===== src/rtl/manchester_tx_scheduler_pkg.sv =====
// rtl/manchester_tx_scheduler_pkg.sv - shared states and framing constants for the Manchester frame scheduler
package manchester_tx_scheduler_pkg;

  typedef enum logic [2:0] {
    ST_IDLE  = 3'd0,
    ST_PRE   = 3'd1,
    ST_SOF   = 3'd2,
    ST_HDR   = 3'd3,
    ST_PAY   = 3'd4,
    ST_DRAIN = 3'd5,
    ST_GAP   = 3'd6
  } sched_state_t;

  localparam logic [7:0] PREAMBLE_BYTE = 8'h55;
  localparam logic [7:0] DEFAULT_SFD   = 8'hD5;
  localparam int         HDR_ID_W      = 2;
  localparam int         HDR_PAD_W     = 8 - HDR_ID_W;

endpackage


===== src/rtl/manchester_tx_scheduler_rr_arbiter.sv =====
// rtl/manchester_tx_scheduler_rr_arbiter.sv - round-robin requester picker with a last-grant pointer
module manchester_tx_scheduler_rr_arbiter
  import manchester_tx_scheduler_pkg::*;
#(
  parameter int N_REQ = 2
) (
  input  logic             aclk,
  input  logic             areset,
  input  logic [N_REQ-1:0] req,
  input  logic             update,
  output logic             grant_valid,
  output logic [1:0]       grant_idx
);

  logic [1:0] ptr_q;
  logic [3:0] req_pad;
  logic [2:0] cand;

  always_ff @(posedge aclk) begin
    if (areset) begin
      ptr_q <= 2'(N_REQ - 1);
    end else if (update && grant_valid) begin
      ptr_q <= grant_idx;
    end
  end

  // Walk farthest-first so the nearest requester after the pointer wins.
  always_comb begin
    req_pad              = '0;
    req_pad[N_REQ-1:0]   = req;
    grant_valid          = 1'b0;
    grant_idx            = '0;
    cand                 = '0;
    for (int k = N_REQ; k >= 1; k--) begin
      cand = {1'b0, ptr_q} + 3'(k);
      if (cand >= 3'(N_REQ)) cand = cand - 3'(N_REQ);
      if (req_pad[cand[1:0]]) begin
        grant_valid = 1'b1;
        grant_idx   = cand[1:0];
      end
    end
  end

endmodule


===== src/rtl/manchester_tx_scheduler.sv =====
// rtl/manchester_tx_scheduler.sv - frames requester payloads for the Manchester sender and enforces the gap
module manchester_tx_scheduler
  import manchester_tx_scheduler_pkg::*;
#(
  parameter int         N_REQ        = 2,
  parameter int         PREAMBLE_LEN = 4,
  parameter logic [7:0] SFD          = DEFAULT_SFD,
  parameter int         MAX_LEN      = 64,
  parameter int         IFG_CYCLES   = 16
) (
  input  logic               aclk,
  input  logic               areset,
  input  logic [8*N_REQ-1:0] s_tdata,
  input  logic [N_REQ-1:0]   s_tvalid,
  input  logic [N_REQ-1:0]   s_tlast,
  output logic [N_REQ-1:0]   s_tready,
  output logic [7:0]         m_tdata,
  output logic               m_tvalid,
  output logic               m_tlast,
  input  logic               m_tready,
  output logic               busy,
  output logic [1:0]         grant_id,
  output logic               trunc_err
);

  sched_state_t     state_q, state_d;
  logic [1:0]       grant_q;
  logic [7:0]       cnt_q, tx_data_q;
  logic             tx_valid_q, trunc_q;
  logic             arb_valid, arb_update;
  logic [1:0]       arb_idx;
  logic [7:0]       sel_data;
  logic             sel_valid, sel_last;
  logic             hdr_hs, pay_hs, at_max, cnt_en, trunc_set;
  logic [7:0]       m_tdata_c;
  logic             m_tvalid_c, m_tlast_c;
  logic [N_REQ-1:0] s_tready_c;

  manchester_tx_scheduler_rr_arbiter #(.N_REQ(N_REQ)) u_arb (
    .aclk        (aclk),
    .areset      (areset),
    .req         (s_tvalid),
    .update      (arb_update),
    .grant_valid (arb_valid),
    .grant_idx   (arb_idx)
  );

  always_comb begin
    sel_data  = '0;
    sel_valid = 1'b0;
    sel_last  = 1'b0;
    for (int i = 0; i < N_REQ; i++) begin
      if (grant_q == 2'(i)) begin
        sel_data  = s_tdata[8*i +: 8];
        sel_valid = s_tvalid[i];
        sel_last  = s_tlast[i];
      end
    end
  end

  assign hdr_hs = tx_valid_q & m_tready;
  assign pay_hs = sel_valid & m_tready;
  assign at_max = (cnt_q == 8'(MAX_LEN - 1));

  always_comb begin
    state_d    = state_q;
    arb_update = 1'b0;
    m_tdata_c  = '0;
    m_tvalid_c = 1'b0;
    m_tlast_c  = 1'b0;
    s_tready_c = '0;
    cnt_en     = 1'b0;
    trunc_set  = 1'b0;
    case (state_q)
      ST_IDLE: begin
        if (arb_valid) begin
          arb_update = 1'b1;
          state_d    = ST_PRE;
        end
      end
      ST_PRE: begin
        m_tdata_c  = tx_data_q;
        m_tvalid_c = tx_valid_q;
        cnt_en     = hdr_hs;
        if (hdr_hs && cnt_q == 8'(PREAMBLE_LEN - 1)) state_d = ST_SOF;
      end
      ST_SOF: begin
        m_tdata_c  = tx_data_q;
        m_tvalid_c = tx_valid_q;
        if (hdr_hs) state_d = ST_HDR;
      end
      ST_HDR: begin
        m_tdata_c  = tx_data_q;
        m_tvalid_c = tx_valid_q;
        if (hdr_hs) state_d = ST_PAY;
      end
      ST_PAY: begin
        m_tdata_c  = sel_data;
        m_tvalid_c = sel_valid;
        m_tlast_c  = sel_last | at_max;
        cnt_en     = pay_hs;
        for (int i = 0; i < N_REQ; i++) s_tready_c[i] = (grant_q == 2'(i)) & m_tready;
        if (pay_hs) begin
          if (sel_last) begin
            state_d = ST_GAP;
          end else if (at_max) begin
            state_d   = ST_DRAIN;
            trunc_set = 1'b1;
          end
        end
      end
      ST_DRAIN: begin
        for (int i = 0; i < N_REQ; i++) s_tready_c[i] = (grant_q == 2'(i));
        if (sel_valid && sel_last) state_d = ST_GAP;
      end
      ST_GAP: begin
        cnt_en = 1'b1;
        if (cnt_q == 8'(IFG_CYCLES - 1)) state_d = ST_IDLE;
      end
      default: state_d = ST_IDLE;
    endcase
  end

  // One counter serves preamble, payload and gap; it restarts on every state change.
  always_ff @(posedge aclk) begin
    if (areset) begin
      state_q    <= ST_IDLE;
      grant_q    <= '0;
      cnt_q      <= '0;
      tx_data_q  <= '0;
      tx_valid_q <= 1'b0;
      trunc_q    <= 1'b0;
    end else begin
      state_q <= state_d;
      trunc_q <= trunc_set;
      if (state_d != state_q) cnt_q <= '0;
      else if (cnt_en)        cnt_q <= cnt_q + 8'd1;
      if (arb_update) begin
        grant_q    <= arb_idx;
        tx_data_q  <= PREAMBLE_BYTE;
        tx_valid_q <= 1'b1;
      end else if (hdr_hs) begin
        case (state_q)
          ST_PRE:  if (state_d == ST_SOF) tx_data_q <= SFD;
          ST_SOF:  tx_data_q <= {{HDR_PAD_W{1'b0}}, grant_q};
          ST_HDR:  tx_valid_q <= 1'b0;
          default: ;
        endcase
      end
    end
  end

  // Reset masks the handshakes so an aborted frame neither emits nor consumes a byte.
  assign m_tdata   = m_tdata_c;
  assign m_tvalid  = m_tvalid_c & ~areset;
  assign m_tlast   = m_tlast_c & ~areset;
  assign s_tready  = s_tready_c & {N_REQ{~areset}};
  assign busy      = (state_q != ST_IDLE);
  assign grant_id  = grant_q;
  assign trunc_err = trunc_q;

endmodule


===== config.mk =====
export PLATFORM = ihp-sg13g2
export DESIGN_NAME = manchester_tx_scheduler
export DESIGN_NICKNAME = d
export VERILOG_FILES = /design/src/rtl/manchester_tx_scheduler_pkg.sv /design/src/rtl/manchester_tx_scheduler_rr_arbiter.sv /design/src/rtl/manchester_tx_scheduler.sv
export SDC_FILE = /design/constraint.sdc
export NUM_CORES = 1
export LEC_CHECK = 0
export BUFFER_PORTS_ARGS = -buffer_cell sg13g2_buf_2
export CORE_MARGIN = 25
export CORE_UTILIZATION = 45
export DETAILED_ROUTE_END_ITERATION = 16
export PLACE_DENSITY = 0.69
export SYNTH_ARGS = -nofsm -noshare
export SYNTH_HDL_FRONTEND = slang
export SYNTH_HIERARCHICAL = 1
export SYNTH_SLANG_ARGS = --single-unit
export TNS_END_PERCENT = 5

===== constraint.sdc =====
create_clock -name aclk -period 2.05 [get_ports aclk]
set_clock_uncertainty 0.05 [all_clocks]
set_input_delay 0.615 -clock aclk [delete_from_list [all_inputs] [get_ports aclk]]
set_output_delay 0.615 -clock aclk [all_outputs]
set_load 0.01 [all_outputs]

# After elaboration in Yosys (flattened, before gate mapping)
# Index checks and enable logic that the tools add are counted.
dict set report word_totals {
  regBits 25
}
dict set report op_classes {
  add_sub_neg 5
  n_lt_le_gt_ge 4
  n_eq_ne 14
  muxes 41
  n_bitwise 11
  n_reduce_logical 17
}
# operator n
set ops {}
lappend ops {{8-bit one-hot mux with 2 select lines} 2}
lappend ops {{3-bit 2-to-1 mux} 9}
lappend ops {{8-bit 2-to-1 mux} 3}
lappend ops {{3-bit one-hot mux with 7 select lines} 1}
lappend ops {{1-bit 2-to-1 mux} 15}
lappend ops {{7-bit 2-to-1 mux} 2}
lappend ops {{3-bit by 2-bit equality test with 1-bit output, second input constant} 3}
lappend ops {{3-bit equality test, second input constant} 3}
lappend ops {{8-bit by 1-bit adder with 8-bit output, second input constant} 1}
lappend ops {{8-bit by 2-bit equality test with 1-bit output, second input constant} 1}
lappend ops {{8-bit by 4-bit equality test with 1-bit output, second input constant} 1}
lappend ops {{8-bit by 6-bit equality test with 1-bit output, second input constant} 1}
lappend ops {{2-bit 2-to-1 mux} 4}
lappend ops {{1-bit AND} 6}
lappend ops {{3-bit by 2-bit greater-or-equal comparator with 1-bit output, second input constant} 2}
lappend ops {{2-bit by 3-bit less-than comparator with 1-bit output, second input constant} 2}
lappend ops {{3-bit AND reduction} 2}
lappend ops {{2-bit nonzero test} 3}
lappend ops {{3-bit nonzero test} 2}
lappend ops {{1-bit binary-select mux with 2-bit select} 2}
lappend ops {{2-bit one-hot mux with 2 select lines} 1}
lappend ops {{2-bit OR reduction} 2}
lappend ops {{4-bit OR reduction} 1}
lappend ops {{2-bit subtractor, second input constant} 2}
lappend ops {{other kinds (17)} 21}

# Depth between registers and ports, before layout
# Gate-level depths: netlist (run 1).
dict set report logic_depth {
  depth_word 14
  ltp_mapped 8
}

# By module
# The synthesis (run 1) kept the hierarchy.
# module instances cells_each area_per_inst_um2
set modules_own_cells {}
lappend modules_own_cells {manchester_tx_scheduler 1 180 2489.2}
lappend modules_own_cells {manchester_tx_scheduler_rr_arbiter 1 10 130.6}

# Worst setup path before layout (run 1)
# OpenSTA, ideal clock, no wires.
dict set report synth_timing {
  path_kind {input -> output}
  startpoint {input port s_tlast[0]}
  endpoint {output port m_tlast}
  arrival_ps 996
  t_required_ps 1385
  setup_slack_ps 389
  stages 4
  path_cell_list {nand2b_1 > a21oi_1 > nor2b_1 > nor3_1}
}
dict set report synth_via {
  elab_chain_len 5
}
# element line_no
set synth_rtl {}
lappend synth_rtl {{from (decl)} manchester_tx_scheduler.sv:15} ;# input logic [N_REQ-1:0] s_tlast,
lappend synth_rtl {{1-bit 2-to-1 mux (2 in series)} manchester_tx_scheduler.sv:53} ;# if (grant_q == 2'(i)) begin
lappend synth_rtl {{1-bit OR} manchester_tx_scheduler.sv:100} ;# m_tlast_c = sel_last | at_max;
lappend synth_rtl {{1-bit 2-to-1 mux} manchester_tx_scheduler.sv:74} ;# case (state_q)
lappend synth_rtl {{1-bit AND} manchester_tx_scheduler.sv:156} ;# assign m_tlast = m_tlast_c & ~areset;
lappend synth_rtl {{to (decl)} manchester_tx_scheduler.sv:19} ;# output logic m_tlast,
# Every way passes these cells.

# Worst setup path after layout (run 1)
dict set report layout_timing {
  startpoint {register state_q[0]}
  endpoint {output port m_tdata[4]}
}
dict set report layout_via {
  elab_chain_len 3
  word_cells_on_any_way 6
  classes_between {4 x eq/ne; 1 x mux; 1 x reduce/logical}
}
# element line_no
set layout_rtl {}
lappend layout_rtl {{from (decl)} manchester_tx_scheduler.sv:26} ;# sched_state_t state_q, state_d;
lappend layout_rtl {{from (signal assigned)} manchester_tx_scheduler.sv:134} ;# state_q <= state_d;
lappend layout_rtl {{3-bit by 1-bit equality test with 1-bit output or 3-bit by 2-bit equality test with 1-bit output (tied branches)} manchester_tx_scheduler.sv:74}
lappend layout_rtl {{3-bit OR reduction (no source line)} -}
lappend layout_rtl {{8-bit one-hot mux with 2 select lines *} manchester_tx_scheduler.sv:74}
lappend layout_rtl {{to (decl)} manchester_tx_scheduler.sv:17} ;# output logic [7:0] m_tdata,
# Mark *: on every way between the ends. The rest lies on a longest branch, timed or not.

==> run metrics, run 1 <==
largest net degree at the start of global routing=9; largest family of logic cells by synthesized area=simple AND/OR/NAND/NOR gates; port bufs=38; final WL=5487 um; Rel. slew slack=0.8856; ratio of cells with drive above 1 in the final layout=0.1969; via count=1435; Avg Cell Area, Syn=13.79 um2; CTS tree=built; Metal3 Resource Use GR=0.08333; hold_buf cts=0; worst hold-check path type=flop to flop; Worst-Skew Late Latency=0.19 ns; DP Area=3075 um2; FF/Latch Area=979.8 um2; tap cells=0; Die X=126.3 um; Final Wtd Congestion=0.5847; post-synthesis mux area share=0.007618; Inserted Diodes=0; top post-synthesis cells by area=dfrbpq_1 (37%), a21oi_1 (6.2%), nor2_1 (5.3%); Crit Path Category=flop to primary output; XOR/XNOR Fraction of Synth Area=0.05540; most common cell after layout, fill and taps aside=buf_2; CP endpoint kind=primary output; commonest cells after routing, fill and taps aside=buf_2 (38), dfrbpq_1 (20), tiehi (20); row cnt=19; post-synth top area share=0.3740; wire per inst=21.60 um; first-pass GRT wire length=8755 um; post-route setup TNS=0 ns; Metal2 Usage GRT=0.1145; I/O Pins=39; Remaining Overflow, GRT=0; Critical Path RT=1.38 ns; FMAX=0.5307 GHz; fin crit period=1.884 ns; total clock sinks=20; Yosys top cell by area=dfrbpq_1; sequential cell area fraction in the yosys report=0.3740; post-cts sizing count=0; Syn Std Cell Area=2620 um2; Netlist cell types=33; Initial Util=0.4810; Setup-failing EPs final=0; Finished Cell Area=3152 um2; grt Metal4 use=0; DP Wirelength=4440 um; leakage power=153.8 nW; Crit Path Max Fanout=8; Worst Reg-to-Reg Cells=7; GRT busiest layer=Metal2; initial antenna violation count=0; Slew @ Worst Pin=0.2869 ns; footprint of the multi-input gates=1455 um2; Tot Pwr=0.0008283 W; clk buf depth=2; post-synthesis simple-gate area fraction=0.3352; Top FF cell, synth=dfrbpq_1; CTS H-tree lvls=2; Routed Antenna Nets=0; fill cell count=323; initial drt markers=92; Max-Cap Viols=0; total core area=5447 um2; Total Nets Final=279; Synth warnings=4; postcts setup bufs=0; VDD IR max=3.875 mV; hold depth=2; die area=15950 um2; first-pass detailed-route iteration total=4; clk slew on worst S/H paths=0.04 ns; Vias/cell=5.650; flops & latches, synth=20; RSZ-0062 raised after global routing=no; area grow syn2layout=20.29%; max-fanout violation count=0; die height=126.3 um; Power per Cell Area=262.8 nW/um2; clk root buf=buf_4; worst path arrival time=1.22 ns; compound-gate portion of the synthesized area=0.1558; # DRC=0; Final Hold Viols=0; CTS buffer count=5; critical path startpoint category=flop; post-route clock period utilization=0.9192; vias in the first global route=1432; Post-Synthesis Cells=190; Total GRT Usage=0.04863; Slew Limit Fails=0; status=completed
[routing by layer]
metal	vias to the layer above	wire length, um
Metal3	14	2662
Metal1	781	-
Metal2	640	2751
Metal4	0	73
Metal5	-	0
[Yosys cell counts, types with 4 or more instances]
master	number
nand2_1	18
nand2b_1	4
buf_1	5
o21ai_1	13
and2_1	8
nand3b_1	4
nor2b_1	5
nor2_1	19
a22oi_1	4
a221oi_1	4
nand3_1	6
xnor2_1	8
a21oi_1	18
inv_1	11
dfrbpq_1	20
nor3_1	15
[cell type report]
cell class | count | area share
multi-input cells | 147 | 0.4617
flip-flops and latches | 20 | 0.3109
repair buffers | 50 | 0.1370
tie cells | 21 | 0.04836
clock buffers | 5 | 0.02303
inverters | 11 | 0.01900
[power breakdown]
group | total, W | internal (W) | switching [W]
Clock | 0.000178 | 0.0000897 | 0.0000879
Combinational | 0.000105 | 0.0000435 | 0.0000613
Sequential | 0.000546 | 0.000538 | 0.00000755
[metrics by stage]
| step | util | worst slack (ns) | cells | hold WS, ns |
|---|---|---|---|---|
| 6_report | 0.5786 | 0.1656 | 254 | 0.2549 |
| 2_1_floorplan | - | 0.3887 | 208 | 0.2297 |
| 3_5_place_dp | 0.5646 | 0.2490 | 249 | 0.2434 |
| 4_1_cts | 0.5779 | 0.1016 | 254 | 0.2561 |
| 3_3_place_gp | 0.5646 | 0.2733 | 249 | 0.2440 |
| 5_1_grt | 0.5786 | 0.01632 | 254 | 0.2861 |
[state kept, by name, indices dropped and copies added (netlist names)]
signal and flops:
state_q 3, grant_id 2, tx_valid_q 1, tx_data_q 4
cnt_q 8, u_arb/ptr_q 1, trunc_err 1
[worst paths after layout]
path                        startpoint                        end  slack (ns)
max              state_q[0]$_SDFF_PP0_                 m_tdata[4]        0.17
min          tx_data_q[7]$_SDFFE_PP0P_  tx_data_q[7]$_SDFFE_PP0P_        0.25
max reg2reg      cnt_q[4]$_SDFFE_PP0P_      cnt_q[4]$_SDFFE_PP0P_        0.51
min reg2reg  tx_data_q[7]$_SDFFE_PP0P_  tx_data_q[7]$_SDFFE_PP0P_        0.25
[cells by family after synthesis]
kind of cell / Yosys count
AO/OA/AOI/OAI: 41
XOR/XNOR: 10
buffers and inverters: 20
flip-flops: 20
multiplexers: 1
other: 3
AND/OR/NAND/NOR: 95
[critical path, cell delays in order (launching register included)]
cell and delay, ns:
dfrbpq_1 0.24, nor2_1 0.19, nand2_2 0.14, or2_1 0.22, o21ai_1 0.13, buf_2 0.11
(Power assumes the default switching activity.)
==> run 2: changes to the inputs <==
--- a/config.mk
+++ b/config.mk
@@ -10,6 +10,7 @@
 export CORE_UTILIZATION = 45
 export DETAILED_ROUTE_END_ITERATION = 16
 export PLACE_DENSITY = 0.69
+export RECOVER_POWER = 25
 export SYNTH_ARGS = -nofsm -noshare
 export SYNTH_HDL_FRONTEND = slang
 export SYNTH_HIERARCHICAL = 1
==> constraint.sdc (replaced) <==
create_clock -name aclk -period 1.82 [get_ports aclk]
set_clock_uncertainty 0.05 [all_clocks]
set_input_delay 0.546 -clock aclk [delete_from_list [all_inputs] [get_ports aclk]]
set_output_delay 0.546 -clock aclk [all_outputs]
set_load 0.01 [all_outputs]
==> run metrics, run 2 (synthesis results as in run 1) <==
status=completed; via count=1435; Worst-Skew Late Latency=0.19 ns; tap cells=0; Routed Antenna Nets=0; Biggest register=cnt_q; largest net degree at the start of global routing=9; CP max stage cell=dfrbpq_1; die height=126.3 um; I/O Pins=39; clk buf depth=2; postcts setup bufs=0; DP Wirelength=4571 um; initial antenna violation count=0; clk root buf=buf_4; worst path bufs/invs=1; Final Wtd Congestion=0.5806; Slew Limit Fails=0; Rel. slew slack=0.8879; Min Hold Slack=0.2575 ns; Vias/cell=5.562; Die X=126.3 um; critical path startpoint category=flop; Finished Cell Area=3166 um2; Remaining Overflow, GRT=0; fin crit period=1.683 ns; CP endpoint kind=primary output; ratio of cells with drive above 1 in the final layout=0.1783; Crit Path Category=flop to primary output; initial drt markers=124; area grow syn2layout=20.84%; leakage power=150.8 nW; Inserted Diodes=0; most common cell after layout, fill and taps aside=buf_2; Total Nets Final=283; Setup-failing EPs final=0; CTS tree=built; CTS H-tree lvls=2; post-route setup TNS=0 ns; Crit Path Max Fanout=4; DP Area=3106 um2; RSZ-0062 raised after global routing=no; # DRC=0; worst path arrival time=1.09 ns; total clock sinks=20; setup ws final=0.1368 ns; first-pass detailed-route iteration total=5; port bufs=38; Max stage delay on crit path=0.23 ns; Final Core Density=0.5813; Top Family by Delay on Critical Path=simple AND/OR/NAND/NOR gates; Max-Cap Viols=0; wire per inst=21.91 um; max-fanout violation count=0; wire length on Metal4=130 um; WL Metal2=2872 um; Metal3 WL=2649 um; first-pass GRT wire length=8848 um; biggest regs=cnt_q x8, tx_data_q x4, state_q x3; final WL=5652 um; VDD IR max=2.446 mV; Total GRT Usage=0.04965; Initial Util=0.4810; FMAX=0.5941 GHz; CTS buffer count=5; commonest cells after routing, fill and taps aside=buf_2 (36), dfrbpq_1 (20), tiehi (20); row cnt=19; Largest register FFs=8; dpl ws=0.1383 ns; worst hold-check path type=flop to flop; Power per Cell Area=296.1 nW/um2; Final Hold Viols=0; CP Cell Sequence=nand4_1 > or4_1 > nor2b_1 > nor3_1 > buf_2; die area=15950 um2; total core area=5447 um2; post-route clock period utilization=0.9248; vias in the first global route=1449; hold_buf cts=0; Slew @ Worst Pin=0.2811 ns; post-cts sizing count=0; clk slew on worst S/H paths=0.04 ns; Critical Path RT=1.22 ns
## run 2: cell count changes in the layout (fill, tap and decap cells not counted), sizes merged
cell / delta
buf: +4
## run 2: path summary, 6_finish.rpt
check                                          startpoint  depth (start not counted)  slack [ns]                         to
worst max-delay path                cnt_q[2]$_SDFFE_PP0P_                          5        0.14                    m_tlast
worst min-delay path            tx_data_q[0]$_SDFFE_PP0P_                          2        0.26  tx_data_q[0]$_SDFFE_PP0P_
worst max register to register      cnt_q[4]$_SDFFE_PP0P_                          7        0.25      cnt_q[4]$_SDFFE_PP0P_
worst min register to register  tx_data_q[0]$_SDFFE_PP0P_                          2        0.26  tx_data_q[0]$_SDFFE_PP0P_
## run 2: per-stage QoR
| stage | std cells | power [W] |
|---|---|---|
| after CTS | 258 | 0.0009458 |
| after global placement | 253 | 0.0007421 |
| after global routing | 258 | 0.0009769 |
| after floorplan | 208 | 0.0006941 |
| final | 258 | 0.0009374 |
| after detailed placement | 253 | 0.0007417 |
## run 2: power breakdown
group	switching, W	internal, W	total [W]
clock network	0.000102	0.000101	0.000203
registers	0.00000674	0.000606	0.000613
logic	0.0000713	0.0000499	0.000121
total	0.000180	0.000757	0.000937
## run 2: area by class of cell
cell class / instances / area, um2
fillers: 330 / 2281
flip-flops and latches: 20 / 979.8
multi-input cells: 147 / 1444
inverters: 11 / 59.88
tie cells: 21 / 152.4
repair buffers: 54 / 457.2
clock buffers: 5 / 72.58
## run 2: worst register-to-register path, stage delays in order, from the launching register on
cell and delay (ns):
dfrbpq_1 0.21, or4_1 0.24, nor4_2 0.24, a221oi_1 0.16
nor3_1 0.20, xnor2_1 0.09, buf_2 0.12, nor3_1 0.12
## run 2: metal layers
| metal | vias up | track usage | share of wire |
|---|---|---|---|
| Metal1 | 788 | - | - |
| Metal2 | 615 | 0.1233 | 0.51 |
| Metal3 | 32 | 0.08019 | 0.47 |
| Metal4 | 0 | 0 | 0.023 |
| Metal5 | - | 0 | 0 |
==> run 3: changes to the inputs <==
--- a/config.mk
+++ b/config.mk
@@ -5,10 +5,11 @@
 export SDC_FILE = /design/constraint.sdc
 export NUM_CORES = 1
 export LEC_CHECK = 0
+export ABC_CLOCK_PERIOD_IN_PS = 1820
 export BUFFER_PORTS_ARGS = -buffer_cell sg13g2_buf_2
-export CORE_MARGIN = 25
 export CORE_UTILIZATION = 45
 export DETAILED_ROUTE_END_ITERATION = 16
+export MAX_ROUTING_LAYER = Metal4
 export PLACE_DENSITY = 0.69
 export RECOVER_POWER = 25
 export SYNTH_ARGS = -nofsm -noshare
==> run metrics, run 3 (synthesis results as in run 1) <==
Power per Cell Area=295.1 nW/um2; hold_sp=tx_data_q[0]$_SDFFE_PP0P_; DP Wirelength=4224 um; clock share of power=0.215; register share of total power=0.659; clk slew on worst S/H paths=0.05 ns; via count=1457; Rel. slew slack=0.8900; first-pass GRT wire length=8532 um; Final Core Density=0.5806; Crit Path Category=flop to primary output; FMAX=0.5876 GHz; Worst-Skew Late Latency=0.19 ns; final WL=5276 um; post-cts sizing count=0; Die X=111.3 um; Routed Antenna Nets=0; worst path arrival time=1.11 ns; post-route clock period utilization=0.9350; Slew @ Worst Pin=0.2758 ns; wire per inst=20.61 um; Crit Path Max Fanout=8; r2r setup slk=0.27 ns; Final Hold Viols=0; most common cell after layout, fill and taps aside=buf_2; Total Nets Final=281; Vias/cell=5.691; Largest register FFs=8; die area=12390 um2; leakage power=153.9 nW; worst hold-check path type=flop to flop; Remaining Overflow, GRT=0; vias in the first global route=1429; VDD IR max=2.213 mV; Initial Util=0.4810; Setup-failing EPs final=0; placed cells=251; total clock sinks=20; fill cell count=321; Non-Filler Instances=256; initial drt markers=119; Final Wtd Congestion=0.5661; row cnt=19; tap cells=0; RSZ-0062 raised after global routing=no; max-fanout violation count=0; reg2reg start=cnt_q[4]$_SDFFE_PP0P_; Critical Path RT=1.22 ns; Biggest register=cnt_q; clk root buf=buf_4; Finished Cell Area=3163 um2; die height=111.3 um; CTS tree=built; CP endpoint kind=primary output; port bufs=38; I/O Pins=39; critical path startpoint category=flop; switching power share of the total=0.1894; initial antenna violation count=0; first-pass detailed-route iteration total=4; Comb power frac=0.126; crit path from=state_q[0]$_SDFF_PP0_; fin crit period=1.702 ns; clk buf depth=2; Slew Limit Fails=0; Net Sw Power=0.0001768 W; ratio of cells with drive above 1 in the final layout=0.1875; Total GRT Usage=0.08501; CTS buffer count=5; # DRC=0; area grow syn2layout=20.71%; post-route setup TNS=0 ns; Inserted Diodes=0; DP Area=3094 um2; status=completed; largest net degree at the start of global routing=9; CTS H-tree lvls=2; biggest regs=cnt_q x8, tx_data_q x4, state_q x3; internal power=0.0007564 W; hold_buf cts=0; commonest cells after routing, fill and taps aside=buf_2 (36), dfrbpq_1 (20), tiehi (20); postcts setup bufs=0; total core area=5447 um2; Max-Cap Viols=0
run 3: changes by cell type in the layout (fill, tap and decap cells not counted), sizes merged:
cell  change
buf       -2
run 3: layer usage:
layer	wire, um	up-vias	track usage
Metal1	-	785	-
Metal2	2645	643	0.1494
Metal3	2466	29	0.09702
Metal4	165	0	0.004667
Metal5	0	-	-
run 3: cell type report:
| cell class | instances | area (um2) | share of cell area |
|---|---|---|---|
| multi-input cells | 147 | 1455 | 0.4601 |
| inverters | 11 | 59.88 | 0.01893 |
| tie cells | 21 | 152.4 | 0.04819 |
| flip-flops and latches | 20 | 979.8 | 0.3098 |
| repair buffers | 52 | 442.7 | 0.1400 |
| clock buffers | 5 | 72.58 | 0.02295 |
run 3: stage by stage:
stage	power, W	setup WS [ns]	hold WS [ns]
final	0.0009333	0.1182	0.2610
after global routing	0.0009727	0.02757	0.2930
after CTS	0.0009415	0.03987	0.2622
after detailed placement	0.0007409	0.09843	0.2481
after global placement	0.0007405	0.1240	0.2441
after floorplan	0.0006941	0.2967	0.2297
run 3: worst paths after layout:
path                            cells past startpoint                   endpoint
worst max-delay path                                7                   m_tvalid
worst max register to register                      7      cnt_q[0]$_SDFFE_PP0P_
worst min-delay path                                2  tx_data_q[0]$_SDFFE_PP0P_
worst min register to register                      2  tx_data_q[0]$_SDFFE_PP0P_
run 3: power by group through the flow:
stage | Sequential [W] | Combinational [W] | Clock (W)
2_1_floorplan | 0.000620 | 0.0000739 | 0
3_3_place_gp | 0.000622 | 0.000119 | 0
3_5_place_dp | 0.000622 | 0.000119 | 0
4_1_cts | 0.000615 | 0.000119 | 0.000207
5_1_grt | 0.000616 | 0.000134 | 0.000223
6_report | 0.000615 | 0.000118 | 0.000200
run 3: critical path, stage by stage, from the launching register on:
cell	delay (ns)
dfrbpq_1	0.25
nor2_2	0.13
nand2_1	0.09
buf_1	0.13
nor2_1	0.07
a22oi_1	0.07
nor2_1	0.08
buf_2	0.10
